--- config.mk ---
export PLATFORM = asap7
export DESIGN_NAME = parallel_to_serial_flat
export DESIGN_NICKNAME = d
export VERILOG_FILES = /design/src/rtl/parallel_to_serial_if.sv /design/src/rtl/parallel_to_serial.sv /design/src/flat_wrapper.sv
export SDC_FILE = /design/constraint.sdc
export NUM_CORES = 1
export LEC_CHECK = 0
export ABC_AREA = 0
export BUFFER_PORTS_ARGS = -buffer_cell BUFx2_ASAP7_75t_R
export CORE_ASPECT_RATIO = 2
export CORE_MARGIN = 0.75
export CORE_UTILIZATION = 50
export CORNER = BC
export DETAILED_ROUTE_END_ITERATION = 6
export PLACE_DENSITY = 0.72
export REMOVE_ABC_BUFFERS = 1
export SYNTH_ARGS = -nofsm -noshare
export SYNTH_HDL_FRONTEND = slang
export SYNTH_SLANG_ARGS = --single-unit
--- constraint.sdc ---
# times in ps, capacitances in fF
create_clock -name CLK -period 490 [get_ports CLK]
set_clock_uncertainty 15 [all_clocks]
set_input_delay 98 -clock CLK [delete_from_list [all_inputs] [get_ports CLK]]
set_output_delay 98 -clock CLK [all_outputs]
set_load 5 [all_outputs]
--- src/rtl/parallel_to_serial_if.sv ---
// Parallel-side handshake bundle for parallel_to_serial.
//   DATA_IN   : parallel symbol offered by the producer
//   VALID_IN  : DATA_IN is valid
//   READY_OUT : serializer accepts DATA_IN at this edge when VALID_IN is high
// master = producer side, slave = serializer side.
interface parallel_to_serial_if #(
    parameter int unsigned WIDTH = 10
);
    logic [WIDTH-1:0] DATA_IN;
    logic             VALID_IN;
    logic             READY_OUT;

    modport master (output DATA_IN, output VALID_IN, input READY_OUT);
    modport slave  (input DATA_IN, input VALID_IN, output READY_OUT);
endinterface

--- src/rtl/parallel_to_serial.sv ---
// Transmit end of a serial link: accepts parallel symbols over a valid/ready
// handshake into a one-entry buffer and shifts them out MSB first, one bit
// per clock. Gaps are filled with IDLE_SYM; after reset SYNC_SYMS idle
// symbols are sent before any data is accepted.
//   CLK          : clock, rising edge
//   RESET        : synchronous active-high reset
//   in_if        : parallel handshake (DATA_IN, VALID_IN, READY_OUT)
//   DATA_OUT     : serial bit, MSB of current symbol first
//   SYM_START    : high during the first bit of every symbol
//   SENDING_DATA : current symbol is user data rather than idle
module parallel_to_serial #(
    parameter int unsigned      WIDTH     = 10,
    parameter logic [WIDTH-1:0] IDLE_SYM  = 10'b0011111010,
    parameter int unsigned      SYNC_SYMS = 2
) (
    input  logic                 CLK,
    input  logic                 RESET,
    parallel_to_serial_if.slave  in_if,
    output logic                 DATA_OUT,
    output logic                 SYM_START,
    output logic                 SENDING_DATA
);
    localparam int unsigned CW = $clog2(WIDTH);
    localparam int unsigned SW = (SYNC_SYMS > 1) ? $clog2(SYNC_SYMS) : 1;
    localparam logic [CW-1:0] CNT_LAST  = CW'(WIDTH - 1);
    localparam logic [SW-1:0] SYNC_LAST = SW'(SYNC_SYMS - 1);

    typedef enum logic {
        ST_SYNC,
        ST_RUN
    } state_t;

    state_t           state_q,      state_d;
    logic [WIDTH-1:0] shift_q,      shift_d;
    logic [CW-1:0]    bit_cnt_q,    bit_cnt_d;
    logic [WIDTH-1:0] hold_q,       hold_d;
    logic             hold_valid_q, hold_valid_d;
    logic [SW-1:0]    sync_cnt_q,   sync_cnt_d;
    logic             sending_q,    sending_d;

    logic last;
    logic ready;
    logic accept;

    always_ff @(posedge CLK) begin
        if (RESET) begin
            state_q      <= ST_SYNC;
            shift_q      <= IDLE_SYM;
            bit_cnt_q    <= '0;
            hold_q       <= '0;
            hold_valid_q <= 1'b0;
            sync_cnt_q   <= '0;
            sending_q    <= 1'b0;
        end else begin
            state_q      <= state_d;
            shift_q      <= shift_d;
            bit_cnt_q    <= bit_cnt_d;
            hold_q       <= hold_d;
            hold_valid_q <= hold_valid_d;
            sync_cnt_q   <= sync_cnt_d;
            sending_q    <= sending_d;
        end
    end

    always_comb begin
        state_d      = state_q;
        shift_d      = {shift_q[WIDTH-2:0], 1'b0};
        bit_cnt_d    = bit_cnt_q + 1'b1;
        hold_d       = hold_q;
        hold_valid_d = hold_valid_q;
        sync_cnt_d   = sync_cnt_q;
        sending_d    = sending_q;

        last = (bit_cnt_q == CNT_LAST);
        // At a symbol boundary the buffer drains, so it can refill at the same edge.
        ready  = (state_q == ST_RUN) && (!hold_valid_q || last);
        accept = in_if.VALID_IN && ready;

        if (!last) begin
            if (accept) begin
                hold_d       = in_if.DATA_IN;
                hold_valid_d = 1'b1;
            end
        end else begin
            bit_cnt_d = '0;
            if (hold_valid_q) begin
                shift_d   = hold_q;
                sending_d = 1'b1;
                if (accept) begin
                    hold_d = in_if.DATA_IN;
                end else begin
                    hold_valid_d = 1'b0;
                end
            end else if (accept) begin
                // Bypass: buffer empty, word goes straight into the shifter.
                shift_d   = in_if.DATA_IN;
                sending_d = 1'b1;
            end else begin
                shift_d   = IDLE_SYM;
                sending_d = 1'b0;
            end

            if (state_q == ST_SYNC) begin
                sync_cnt_d = sync_cnt_q + 1'b1;
                if (sync_cnt_q == SYNC_LAST) begin
                    state_d = ST_RUN;
                end
            end
        end
    end

    assign in_if.READY_OUT = ready;
    assign DATA_OUT        = shift_q[WIDTH-1];
    assign SYM_START       = (bit_cnt_q == '0);
    assign SENDING_DATA    = sending_q;
endmodule

--- src/flat_wrapper.sv ---
// flat-port wrapper written by rule: the top's interface ports become plain ports
module parallel_to_serial_flat 
#(
    parameter int unsigned      WIDTH     = 10,
    parameter logic [WIDTH-1:0] IDLE_SYM  = 10'b0011111010,
    parameter int unsigned      SYNC_SYMS = 2
)
  (CLK, RESET, DATA_OUT, SYM_START, SENDING_DATA, in_if_DATA_IN, in_if_VALID_IN, in_if_READY_OUT);
  parallel_to_serial_if #(.WIDTH(WIDTH)) in_if_i ();
  input  logic CLK;
  input  logic RESET;
  output logic DATA_OUT;
  output logic SYM_START;
  output logic SENDING_DATA;
  input wire logic [$bits(in_if_i.DATA_IN)-1:0] in_if_DATA_IN;
  input wire logic [$bits(in_if_i.VALID_IN)-1:0] in_if_VALID_IN;
  output wire logic [$bits(in_if_i.READY_OUT)-1:0] in_if_READY_OUT;
  assign in_if_i.DATA_IN = in_if_DATA_IN;
  assign in_if_i.VALID_IN = in_if_VALID_IN;
  assign in_if_READY_OUT = in_if_i.READY_OUT;
  parallel_to_serial #(.WIDTH(WIDTH), .IDLE_SYM(IDLE_SYM), .SYNC_SYMS(SYNC_SYMS)) u_core (.CLK(CLK), .RESET(RESET), .in_if(in_if_i), .DATA_OUT(DATA_OUT), .SYM_START(SYM_START), .SENDING_DATA(SENDING_DATA));
endmodule
--- asap7_excerpts/config.mk ---
# Excerpt of asap7/config.mk
# The design's config.mk overrides what is set with ?=.
export DONT_USE_CELLS          = *x1p*_ASAP7* *xp*_ASAP7*
export DONT_USE_CELLS          += SDF* ICG*
export IO_PLACER_H             ?= M4
export IO_PLACER_V             ?= M5
export PLACE_DENSITY ?= 0.60
export MIN_ROUTING_LAYER       ?= M2
export MIN_CLK_ROUTING_LAYER   ?= M4
export MAX_ROUTING_LAYER       ?= M7
--- asap7_excerpts/tech.lef ---
# Excerpt of asap7/lef/asap7_tech_1x_201209.lef
LAYER M2
  TYPE ROUTING ;
  DIRECTION HORIZONTAL ;
  WIDTH 0.018 ;
  PITCH 0.045 0.036 ;
END M2
LAYER M3
  TYPE ROUTING ;
  DIRECTION VERTICAL ;
  PITCH 0.036 ;
  WIDTH 0.018 ;
END M3
LAYER M4
  TYPE ROUTING ;
  DIRECTION HORIZONTAL ;
  PITCH 0.048 ;
  WIDTH 0.024 ;
END M4
LAYER M5
  TYPE ROUTING ;
  DIRECTION VERTICAL ;
  PITCH 0.048 ;
  WIDTH 0.024 ;
END M5
LAYER M6
  TYPE ROUTING ;
  DIRECTION HORIZONTAL ;
  PITCH 0.064 ;
  WIDTH 0.032 ;
END M6
LAYER M7
  TYPE ROUTING ;
  DIRECTION VERTICAL ;
  PITCH 0.064 ;
  WIDTH 0.032 ;
  TYPE ROUTING ;
  DIRECTION VERTICAL ;
END M7
# Excerpt of asap7/lef/asap7sc7p5t_28_R_1x_220121a.lef
SITE asap7sc7p5t
  CLASS CORE ;
  SIZE 0.054 BY 0.270 ;
END asap7sc7p5t
--- asap7_excerpts/setRC.tcl ---
# Excerpt of asap7/setRC.tcl
# Resistance in kohm and capacitance in fF, per um of wire. Final timing uses extracted values instead.
set_layer_rc -layer M2 -resistance 4.62311E-02 -capacitance 1.84542E-01
set_layer_rc -layer M3 -resistance 3.63251E-02 -capacitance 1.53955E-01
set_layer_rc -layer M4 -resistance 2.03083E-02 -capacitance 1.89434E-01
set_layer_rc -layer M5 -resistance 1.93005E-02 -capacitance 1.71593E-01
set_layer_rc -layer M6 -resistance 1.18619E-02 -capacitance 1.76146E-01
set_layer_rc -layer M7 -resistance 1.25311E-02 -capacitance 1.47030E-01
set_wire_rc -signal -resistance 3.23151E-02 -capacitance 1.73323E-01
set_wire_rc -clock -resistance 5.13971E-02 -capacitance 1.44549E-01
--- asap7_excerpts/cells.lib ---
/* Parts of the Liberty data used for synthesis and timing (excerpt, values as in the source). It
   holds, for a selection of cell families, the type with the most total area after synthesis (run
   1). It also covers part of the worst setup path after layout (run 1). Delay tables are given for
   some arcs of that path, cut to the rows and columns near its slews and loads. Units and nominal
   conditions, the same in each file, are given once. Other cells, attributes and tables are
   omitted. */
/* asap7/lib/NLDM/asap7sc7p5t_AO_RVT_FF_nldm_211120.lib.gz */
library (asap7sc7p5t_AO_RVT_FF_nldm_211120) {
  delay_model : table_lookup;
  capacitive_load_unit (1,ff);
  leakage_power_unit : "1pW";
  time_unit : "1ps";
  voltage_unit : "1V";
  nom_temperature : 0;
  nom_voltage : 0.77;
  operating_conditions (PVT_0P77V_0C) {
    process : 1;
    temperature : 0;
    voltage : 0.77;
  }
  cell (AOI221x1_ASAP7_75t_R) {
    area : 0.20412;
    leakage_power () {
      value : 61.2019;
    }
    pin (Y) {
      direction : output;
      function : "(!A1 * !B1 * !C) + (!A1 * !B2 * !C) + (!A2 * !B1 * !C) + (!A2 * !B2 * !C)";
    }
    pin (A1) {
      direction : input;
      capacitance : 0.975663;
      rise_capacitance : 0.958602;
      fall_capacitance : 0.975663;
    }
    pin (A2) {
      direction : input;
      capacitance : 0.929709;
      rise_capacitance : 0.919729;
      fall_capacitance : 0.929709;
    }
    pin (B1) {
      direction : input;
      capacitance : 0.978058;
      rise_capacitance : 0.962469;
      fall_capacitance : 0.978058;
    }
    pin (B2) {
      direction : input;
      capacitance : 0.937198;
      rise_capacitance : 0.927948;
      fall_capacitance : 0.937198;
    }
    pin (C) {
      direction : input;
      capacitance : 0.953341;
      rise_capacitance : 0.953341;
      fall_capacitance : 0.952166;
    }
  }
}
/* asap7/lib/NLDM/asap7sc7p5t_INVBUF_RVT_FF_nldm_220122.lib.gz */
library (asap7sc7p5t_INVBUF_RVT_FF_nldm_211120) {
  lu_table_template (delay_template_7x7_x1) {
    variable_1 : input_net_transition;
    variable_2 : total_output_net_capacitance;
  }
  cell (BUFx2_ASAP7_75t_R) {
    area : 0.0729;
    pin (Y) {
      direction : output;
      function : "A";
      timing () {
        related_pin : "A";
        timing_sense : positive_unate;
        timing_type : combinational;
        cell_rise (delay_template_7x7_x1) {
          index_1 ("5, 10, 20");
          index_2 ("2.88, 5.76");
          values ( \
            "15.1458, 19.2469", \
            "16.6819, 20.7855", \
            "19.4002, 23.4934" \
          );
        }
      }
    }
    pin (A) {
      direction : input;
      capacitance : 0.577042;
      rise_capacitance : 0.577042;
      fall_capacitance : 0.576706;
    }
  }
  cell (INVx1_ASAP7_75t_R) {
    area : 0.04374;
    leakage_power () {
      value : 32.6162;
    }
    pin (Y) {
      direction : output;
      function : "!A";
      timing () {
        related_pin : "A";
        timing_sense : negative_unate;
        timing_type : combinational;
        cell_fall (delay_template_7x7_x1) {
          index_1 ("80, 160");
          index_2 ("2.88, 5.76, 11.52");
          values ( \
            "24.021, 35.6269, 53.035", \
            "30.6629, 45.8437, 69.4384" \
          );
        }
      }
    }
    pin (A) {
      direction : input;
      capacitance : 0.683716;
      rise_capacitance : 0.683678;
      fall_capacitance : 0.683716;
    }
  }
}
/* asap7/lib/NLDM/asap7sc7p5t_OA_RVT_FF_nldm_211120.lib.gz */
library (asap7sc7p5t_OA_RVT_FF_nldm_211120) {
  cell (OAI22x1_ASAP7_75t_R) {
    area : 0.1458;
    leakage_power () {
      value : 120.078;
    }
    pin (Y) {
      direction : output;
      function : "(!A1 * !A2) + (!B1 * !B2)";
    }
    pin (A1) {
      direction : input;
      capacitance : 1.19764;
      rise_capacitance : 1.18129;
      fall_capacitance : 1.19764;
    }
    pin (A2) {
      direction : input;
      capacitance : 1.33519;
      rise_capacitance : 1.33519;
      fall_capacitance : 1.33423;
    }
    pin (B1) {
      direction : input;
      capacitance : 1.10439;
      rise_capacitance : 1.10301;
      fall_capacitance : 1.10439;
    }
    pin (B2) {
      direction : input;
      capacitance : 1.24926;
      rise_capacitance : 1.24926;
      fall_capacitance : 1.23281;
    }
  }
}
/* asap7/lib/NLDM/asap7sc7p5t_SIMPLE_RVT_FF_nldm_211120.lib.gz */
library (asap7sc7p5t_SIMPLE_RVT_FF_nldm_250407) {
  lu_table_template (delay_template_7x7) {
    variable_1 : input_net_transition;
    variable_2 : total_output_net_capacitance;
  }
  cell (AND2x2_ASAP7_75t_R) {
    area : 0.08748;
    pin (Y) {
      direction : output;
      function : "(A * B)";
      timing () {
        related_pin : "B";
        timing_sense : positive_unate;
        timing_type : combinational;
        cell_rise (delay_template_7x7) {
          index_1 ("10, 20, 40, 80");
          index_2 ("1.44, 2.88");
          values ( \
            "16.0074, 18.5079", \
            "18.674, 21.1732", \
            "22.2, 24.7497", \
            "26.787, 29.3834" \
          );
        }
      }
    }
    pin (A) {
      direction : input;
      capacitance : 0.565527;
      rise_capacitance : 0.565527;
      fall_capacitance : 0.554236;
    }
    pin (B) {
      direction : input;
      capacitance : 0.577011;
      rise_capacitance : 0.576139;
      fall_capacitance : 0.577011;
    }
  }
  cell (NAND2x1_ASAP7_75t_R) {
    area : 0.08748;
    pin (Y) {
      direction : output;
      function : "(!A) + (!B)";
      timing () {
        related_pin : "A";
        timing_sense : negative_unate;
        timing_type : combinational;
        cell_rise (delay_template_7x7) {
          index_1 ("20, 40, 80");
          index_2 ("0.72, 1.44, 2.88");
          values ( \
            "12.2943, 14.6909, 18.764", \
            "16.4925, 19.5726, 24.8797", \
            "22.6271, 26.6672, 33.6571" \
          );
        }
      }
    }
    pin (A) {
      direction : input;
      capacitance : 1.07898;
      rise_capacitance : 1.07898;
      fall_capacitance : 1.04531;
    }
    pin (B) {
      direction : input;
      capacitance : 1.08055;
      rise_capacitance : 1.07894;
      fall_capacitance : 1.08055;
    }
  }
}
/* asap7/lib/NLDM/asap7sc7p5t_SEQ_RVT_FF_nldm_220123.lib */
library (asap7sc7p5t_SEQ_RVT_FF_nldm_220123) {
  lu_table_template (delay_template_7x7) {
    variable_1 : input_net_transition;
    variable_2 : total_output_net_capacitance;
  }
  cell (DFFHQNx1_ASAP7_75t_R) {
    area : 0.2916;
    leakage_power () {
      value : 150.698;
    }
    pin (QN) {
      direction : output;
      function : "IQN";
      timing () {
        related_pin : "CLK";
        timing_sense : non_unate;
        timing_type : rising_edge;
        cell_rise (delay_template_7x7) {
          index_1 ("10, 20, 40");
          index_2 ("5.76, 11.52, 23.04");
          values ( \
            "53.2093, 69.1807, 99.5755", \
            "55.7888, 71.7458, 102.15", \
            "59.4977, 75.4545, 105.863" \
          );
        }
      }
    }
    pin (CLK) {
      direction : input;
      capacitance : 0.52201;
      rise_capacitance : 0.517449;
      fall_capacitance : 0.52201;
    }
    pin (D) {
      direction : input;
      capacitance : 0.62135;
      rise_capacitance : 0.62135;
      fall_capacitance : 0.619256;
    }
    ff (IQN,IQNN) {
      clocked_on : "CLK";
      next_state : "!D";
    }
  }
}
---- The excerpt's cells in the synthesized netlist (run 1) ----
instances and area
  library cell                   count  area of all instances (um^2)
  DFFHQNx1                       28     8.165
  AOI221x1                       10     2.041
  OAI22x1                        9      1.312
  INVx1                          20     0.875
  NAND2x1                        5      0.437
  AND2x2                         3      0.262
  BUFx2                          3      0.219
  types not in the excerpt (19)  53     5.774
  all cells                      131    19.085

---- Slew, load and delay along the final worst setup path (run 1) ----
With extracted wires. A load is pins plus wire; the timer also models wire resistance, so a delay can differ from the table's value at that load.
start of the path
  path kind ............................... register -> output
  clock arrival at the launching flip-flop .. 36.9 ps
arcs
  library cell  timing arc  edge in and out  wire delay to the input (ps)  input slew (ps)  fanout  load (fF)  arc delay (ps)
  DFFHQNx1      CLK->QN     rise->rise       0.0                           35.3             14      16.47      86.9
  INVx1         A->Y        rise->fall       0.7                           107.7            3       2.99       26.7
  NAND2x1       A->Y        fall->rise       0.3                           36.2             2       2.02       20.7
  AND2x2        B->Y        rise->rise       0.2                           23.3             1       0.68       17.9
  BUFx2         A->Y        rise->rise       0.1                           7.0              1       5.10       18.7
at the end point
  arrival ................................. 209.3 ps
  data required time ...................... 377.0 ps
  path slack .............................. 167.7 ps

==> results of run 1 <==
==> layout by cell type (no fill, tap or decap), drive strengths merged, types with 2 or more instances in the layout <==
master  instances
DFFHQN         28
INV            21
BUF            19
NOR2           10
AOI221         10
OAI22           9
AND3            7
AOI22           6
NAND2           5
OR3             4
AND2            4
AO22            3
OA21            3
OR2             2
AND4            2
OAI21           2
AOI21           2
AO21            2
==> final timing paths <==
check	endpoint	startpoint	cells after the start	slack, ps
max reg2reg	u_core.hold_q[4]	u_core.hold_valid_q	4	231
min	u_core.shift_q[5]	u_core.shift_q[4]	1	19
min reg2reg	u_core.shift_q[5]	u_core.shift_q[4]	1	19
max	in_if_READY_OUT	u_core.hold_valid_q	4	168
==> critical path, delay by kind of cell (launching register included) <==
family        cells  cell delay [ps]
flops             1               87
buf+inv           2               45
simple gates      2               39
==> cells by family after synthesis <==
kind of cell / count (synthesis) / synth area share (%)
AO/OA/AOI/OAI: 38 / 30.1
XOR/XNOR: 2 / 1.68
buffers and inverters: 28 / 8.79
flip-flops: 28 / 42.8
AND/OR/NAND/NOR: 35 / 16.7
==> flip-flops by register name (all words and copies together), names as in the netlist <==
name / count
u_core.SENDING_DATA: 1
u_core.hold_q: 10
u_core.hold_valid_q: 1
u_core.bit_cnt_q: 4
u_core.state_q: 1
u_core.sync_cnt_q: 1
u_core.shift_q: 10
==> routing by layer <==
layer	wire, um	vias up
M7	0	-
M6	0	0
M5	5	0
M4	16	8
M3	140	45
M2	120	635
M1	-	483
==> area by class of cell <==
class | count | area, um^2
Fill cell | 216 | 15.7
Multi-Input combinational cell | 75 | 9.24
Sequential cell | 28 | 8.16
Tap cell | 64 | 1.87
Timing Repair Buffer | 16 | 1.17
Inverter | 20 | 0.875
Clock buffer | 3 | 0.219
Clock inverter | 1 | 0.0729
==> metrics by stage <==
step | hold slack [ps] | utilization (%) | cells | worst slack, ps
3_3_place_gp | 16.7 | 57.1 | 203 | 215
6_report | 19.1 | 57.9 | 207 | 168
2_1_floorplan | 16.5 | - | 123 | 236
4_1_cts | 19.0 | 57.9 | 207 | 167
3_5_place_dp | 17.1 | 57.1 | 203 | 215
5_1_grt | 20.8 | 57.9 | 207 | 159
==> report_power, final <==
| group | switching (W) | total, W | internal, W |
|---|---|---|---|
| Sequential | 0.00000241 | 0.0000900 | 0.0000876 |
| Clock | 0.0000269 | 0.0000367 | 0.00000973 |
| Combinational | 0.00000703 | 0.0000129 | 0.00000586 |
==> cells in the mapped netlist, types with 3 or more instances <==
master and instances:
OAI22x1 9, AOI221x1 10, OA21x2 3, AND2x2 3, NOR2x1 10, BUFx2 3, NAND2x1 5, AND3x1 7
DFFHQNx1 28, AOI22x1 6, OR3x1 4, AO22x1 3, INVx1 20
==> flow_summary.toml, run 1 <==
[timing]
finalSetupTns_ps = 0
fmaxAchievable_mhz = 3100
post-route-period-util_pct = 65.8
hold_viol = 0
timing.slew.headroom_pct = 66.3
tightestPinTransition_ps = 108
rsz0062_at_grt = "false"
period_minus_slack_ps = 322
setup_viol = 0
drv_slew = 0

[floorplan]
fp.coreArea_um2 = 37.3
rows = 32
ios = 17
die_h_um = 10.2
dieWidth_um = 5.87
fp.dieArea_um2 = 60.1
start_util_pct = 51.1

[layout]
diodes = 0
fin_area_um2 = 21.6
syn_to_final_growth_pct = 13.2
nets = 157
layout-drive-gt1-share_pct = 21.7

[placed_design]
gp_congestion = 0.492
place_hpwl_um = 198
dpl-instance-area_um2 = 21.3
numPortBuffers = 16

[power_and_ir_drop]
finalPower_w = 0.000140
power.leakage_nw = 10.6
ir_drop_mv = 2.34
p_per_area_nw_per_um2 = 6460

[grt]
use_m3_pct = 12.9
grt_max_degree = 17
busiest_layer = "M2"
grt_pass1_vias = 1196
overflow = 0
gr-usage-m4_pct = 1.36
use_m2_pct = 14.0
grt_usage_pct = 6.26
grt_pass1_wl_um = 489

[worst_setup_path]
crit_required_ps = 377
crit_arrival_ps = 209
critical_path.max_stage_delay_ps = 87
critical_path_peak_fanout = 14
worst_setup_path_end_kind = "output pin"
cp-start-kind = "flop"
path_class = "reg2out"
path_cells = "INVx1 > NAND2x1 > AND2x2 > BUFx2"
critPathSlowestCell = "DFFHQNx1"

[cts]
clk_path_buf_depth = 2
numCtsBuffers = 3
clkTransAtPathRegs_ps = 36
htree_num_levels = 1
post-cts-setup-buffer-count = 0
clock-root-buffer = "BUFx2"
cts.sinks = 28
ctsHoldBuffers = 0
cts-resized-gates = 0
cts_tree = "built"
clk_latency_ps = 39

[route]
ant_nets = 0
drt_iter0_markers = 24
drc = 0
avgRoutedWirePerCell_um = 1.37
first_pass_iters = 2
drt-total-wl_um = 283
vias_per_cell = 5.66
dr_total_vias = 1171

[synthesis]
yosys-top-cells-area = "DFFHQNx1 (43%), AOI221x1 (11%), OAI22x1 (6.9%)"
synth_seq_cells = 28
ys_warn_count = 1
synthDominantCellAreaShare_pct = 42.8
synthArstFlopShare_pct = 0
yosysTopAreaCell = "DFFHQNx1"
netlist_instances = 131
synth_cell_types = 26
syn_area_per_cell_um2 = 0.146
yosysSeqAreaShare_pct = 42.8
ys.flop_type = "DFFHQNx1"
netlist_area_um2 = 19.1

[run]
cap_violations = 0

[run_status]
status = "finished clean"

[hold_path]
hp-class = "reg2reg"
No activity file was read; power rests on OpenSTA's default activity.
==> inputs of run 2 (changes only) <==
Clock period 490 ps to 300 ps, I/O delays scaled along.
==> flow_summary.toml, run 2 (synthesis gave the netlist of run 1 again) <==
[cts]
post-cts-setup-buffer-count = 0
clock-root-buffer = "BUFx2"
cts_tree = "built"
cts.sinks = 28
clkTransAtPathRegs_ps = 36
clk_path_buf_depth = 2
ctsHoldBuffers = 0
clk_latency_ps = 38
cts-resized-gates = 0
numCtsBuffers = 3
htree_num_levels = 1

[timing]
hold_viol = 0
period_minus_slack_ps = 278
setup_viol = 0
post-route-period-util_pct = 92.8
timing.slew.headroom_pct = 74.8
drv_slew = 0
fmaxAchievable_mhz = 3590
rsz0062_at_grt = "false"
finalSetupTns_ps = 0
tightestPinTransition_ps = 80.5

[floorplan]
die_h_um = 10.2
rows = 32
fp.dieArea_um2 = 60.1
start_util_pct = 51.1
fp.coreArea_um2 = 37.3
dieWidth_um = 5.87
ios = 17

[worst_setup_path]
path_cells = "OR2x2 > OR2x2 > NAND2x1 > AND2x2 > BUFx2"
path_class = "reg2out"
reg2reg_slack_ps = 71
r2r-start = "u_core.hold_valid_q"
crit_buf_inv = 1
critPathSlowestCell = "DFFHQNx1"
worst_setup_path_end_kind = "output pin"
r2r_end = "u_core.hold_q[4]"
cp_common_cell = "OR2x2"
cp-start-kind = "flop"
worstRegToRegCells = 5
critical_path.max_stage_delay_ps = 59
crit_arrival_ps = 203
crit_required_ps = 225
cpLargestDelayFamily = "simple AND/OR/NAND/NOR gates"
critical_path_peak_fanout = 8

[run_status]
status = "finished clean"

[hold_path]
hp-class = "reg2reg"
whs_path_depth = 1
worstHoldEndpoint = "u_core.shift_q[5]"
hold_path_startpoint = "u_core.shift_q[4]"

[power_and_ir_drop]
finalPower_w = 0.000228
ir_drop_mv = 3.88
power.leakage_nw = 10.8
p_per_area_nw_per_um2 = 10500

[layout]
layout-drive-gt1-share_pct = 22.2
final_cell_mix = "DFFHQNx1 (28), INVx1 (20), BUFx2 (19)"
syn_to_final_growth_pct = 13.7
largestRegisters = "u_core.hold_q (10), u_core.shift_q (10), u_core.bit_cnt_q (4)"
final_common_cell = "DFFHQNx1"
nets = 158
diodes = 0

[route]
wl_m2_um = 118
first_pass_iters = 2
avgRoutedWirePerCell_um = 1.36
drt_iter0_markers = 7
drc = 0
drt-total-wl_um = 283
wl_m4_um = 18
wl_m3_um = 142
dr_total_vias = 1181
vias_per_cell = 5.68
ant_nets = 0

[run]
cap_violations = 0

[grt]
overflow = 0
grt_max_degree = 17
grt_usage_pct = 6.17
grt_pass1_vias = 1116
grt_pass1_wl_um = 471

[placed_design]
place_hpwl_um = 194
numPortBuffers = 16
gp_congestion = 0.494
## run 2: per-stage QoR
step | std cells | utilization (%) | setup WS [ps] | hold WS, ps | cell area (um^2)
2_1_floorplan | 123 | - | 68.1 | 16.5 | 18.3
6_report | 208 | 58.1 | 21.5 | 18.8 | 21.7
3_5_place_dp | 204 | 57.3 | 69.3 | 17.0 | 21.4
3_3_place_gp | 204 | 57.3 | 70.7 | 16.6 | 21.4
5_1_grt | 208 | 58.1 | 13.7 | 20.1 | 21.7
4_1_cts | 208 | 58.1 | 21.8 | 18.9 | 21.7
## run 2: cell type report
cell class	instances	area [um^2]
well taps	64	1.87
multi-input cells	75	9.24
inverters	20	0.875
fillers	212	15.6
repair buffers	17	1.25
clock inverters	1	0.0729
flip-flops and latches	28	8.16
clock buffers	3	0.219
## run 2: routing by layer
metal / up-vias / GRT usage [%] / share of wire (%)
M7: - / 0 / 0
M6: 0 / 0 / 0
M5: 0 / 1.83 / 1.4
M4: 6 / 1.43 / 6.4
M3: 44 / 12.3 / 50
M2: 646 / 14.4 / 42
M1: 485 / - / -
## run 2: worst max path at each step
stage | from | endpoint | slack (ps) | depth (start not counted)
after floorplan | u_core.hold_valid_q | u_core.hold_q[0] | 68 | 4
after global placement | u_core.bit_cnt_q[0] | in_if_READY_OUT | 71 | 5
after detailed placement | u_core.bit_cnt_q[0] | in_if_READY_OUT | 69 | 5
after CTS | u_core.bit_cnt_q[0] | in_if_READY_OUT | 22 | 5
after global routing | u_core.bit_cnt_q[0] | in_if_READY_OUT | 14 | 5
final | u_core.bit_cnt_q[0] | in_if_READY_OUT | 22 | 5
## run 2: power breakdown
group | total (W) | switching [W] | internal [W]
sequential | 0.000147 | 0.00000391 | 0.000143
combinational | 0.0000211 | 0.0000115 | 0.00000956
clock | 0.0000602 | 0.0000443 | 0.0000159
==> inputs of run 3 (changes only) <==
Clock period 300 ps to 350 ps, I/O delays scaled along.
==> flow_summary.toml, run 3 (synthesis gave the netlist of run 1 again) <==
[run_status]
status = "finished clean"

[timing]
tightestPinTransition_ps = 80.7
drv_slew = 0
hold_viol = 0
fmaxAchievable_mhz = 3440
setup_viol = 0
timing.slew.headroom_pct = 74.8
rsz0062_at_grt = "false"
finalWorstSetupSlack_ps = 59.6
period_minus_slack_ps = 290
finalSetupTns_ps = 0
post-route-period-util_pct = 83.0

[route]
drt_iter0_markers = 23
wl_m2_um = 118
wl_m4_um = 14
avgRoutedWirePerCell_um = 1.38
first_pass_iters = 2
wl_m3_um = 146
dr_total_vias = 1192
ant_nets = 0
vias_per_cell = 5.73
drc = 0
drt-total-wl_um = 286

[cts]
clkTransAtPathRegs_ps = 36
clk_latency_ps = 39
ctsHoldBuffers = 0
clock-root-buffer = "BUFx2"
cts-resized-gates = 0
clk_path_buf_depth = 2
numCtsBuffers = 3
cts.sinks = 28
htree_num_levels = 1
post-cts-setup-buffer-count = 0
cts_tree = "built"

[worst_setup_path]
cp-start-kind = "flop"
worst_setup_path_end_kind = "output pin"
critical_path.max_stage_delay_ps = 60
crit_required_ps = 265
path_class = "reg2out"
path_cells = "OR2x2 > OR2x2 > NAND2x1 > AND2x2 > BUFx2"
critical_path_peak_fanout = 8
cp_common_cell = "OR2x2"
critPathSlowestCell = "DFFHQNx1"
crit_arrival_ps = 205

[floorplan]
fp.dieArea_um2 = 60.1
fp.coreArea_um2 = 37.3
dieWidth_um = 5.87
ios = 17
start_util_pct = 51.1
rows = 32
die_h_um = 10.2

[hold_path]
hp-class = "reg2reg"

[layout]
nets = 158
final_cell_mix = "DFFHQNx1 (28), INVx1 (20), BUFx2 (19)"
layout-drive-gt1-share_pct = 22.2
syn_to_final_growth_pct = 13.7
diodes = 0
final_common_cell = "DFFHQNx1"
largestRegisters = "u_core.hold_q (10), u_core.shift_q (10), u_core.bit_cnt_q (4)"
fillers = 196

[placed_design]
place_hpwl_um = 196
place_ws_ps = 109
gp_congestion = 0.493
numPortBuffers = 16

[power_and_ir_drop]
ir_drop_mv = 2.77
power.leakage_nw = 10.8
p_per_area_nw_per_um2 = 9020

[grt]
grt_usage_pct = 6.24
grt_max_degree = 17
grt_pass1_vias = 1175
overflow = 0
grt_pass1_wl_um = 480

[run]
cap_violations = 0
==> run 3: cell counts in the layout (fill, tap and decap cells not counted) <==
No cell type changed its count.
==> run 3: path summary, 6_finish.rpt <==
check                      start  cells after the start                end  slack, ps
min            u_core.shift_q[4]                      1  u_core.shift_q[5]         19
min reg2reg    u_core.shift_q[4]                      1  u_core.shift_q[5]         19
max reg2reg  u_core.hold_valid_q                      5   u_core.hold_q[5]        120
max          u_core.bit_cnt_q[0]                      5    in_if_READY_OUT         60
==> run 3: final cells by class <==
cell class                      count  area, um^2  share of cell area [%]
Multi-Input combinational cell     75        9.24                    42.6
Sequential cell                    28        8.16                    37.6
Tap cell                           64        1.87                    8.60
Timing Repair Buffer               17        1.25                    5.78
Inverter                           20       0.875                    4.03
Clock buffer                        3       0.219                    1.01
Clock inverter                      1      0.0729                   0.336
==> run 3: metal layers <==
layer	global-route usage (%)	share of wire (%)
M7	0	0
M3	13.5	51
M2	13.3	41
M4	1.36	4.9
M5	1.90	1.7
M6	0	0
==> run 3: report_power, final <==
part / total [W] / switching, W / internal, W
clock: 0.0000517 / 0.0000381 / 0.0000136
combinational: 0.0000181 / 0.00000985 / 0.00000820
sequential: 0.000126 / 0.00000336 / 0.000123
total: 0.000196 / 0.0000513 / 0.000144
==> run 3: worst max-delay path, delay by kind of cell (launching register included) <==
kind,cells,cell delay [ps]
flops,1,60
buf+inv,1,19
simple gates,4,86
==> run 3: per-stage QoR <==
step	instance area [um^2]	power, W	cells	util (%)	hold slack, ps
2_1_floorplan	18.3	0.000141	123	-	16.5
3_3_place_gp	21.4	0.000149	204	57.3	16.6
3_5_place_dp	21.4	0.000149	204	57.3	17.0
4_1_cts	21.7	0.000196	208	58.1	18.8
5_1_grt	21.7	0.000201	208	58.1	20.2
6_report	21.7	0.000196	208	58.1	18.6
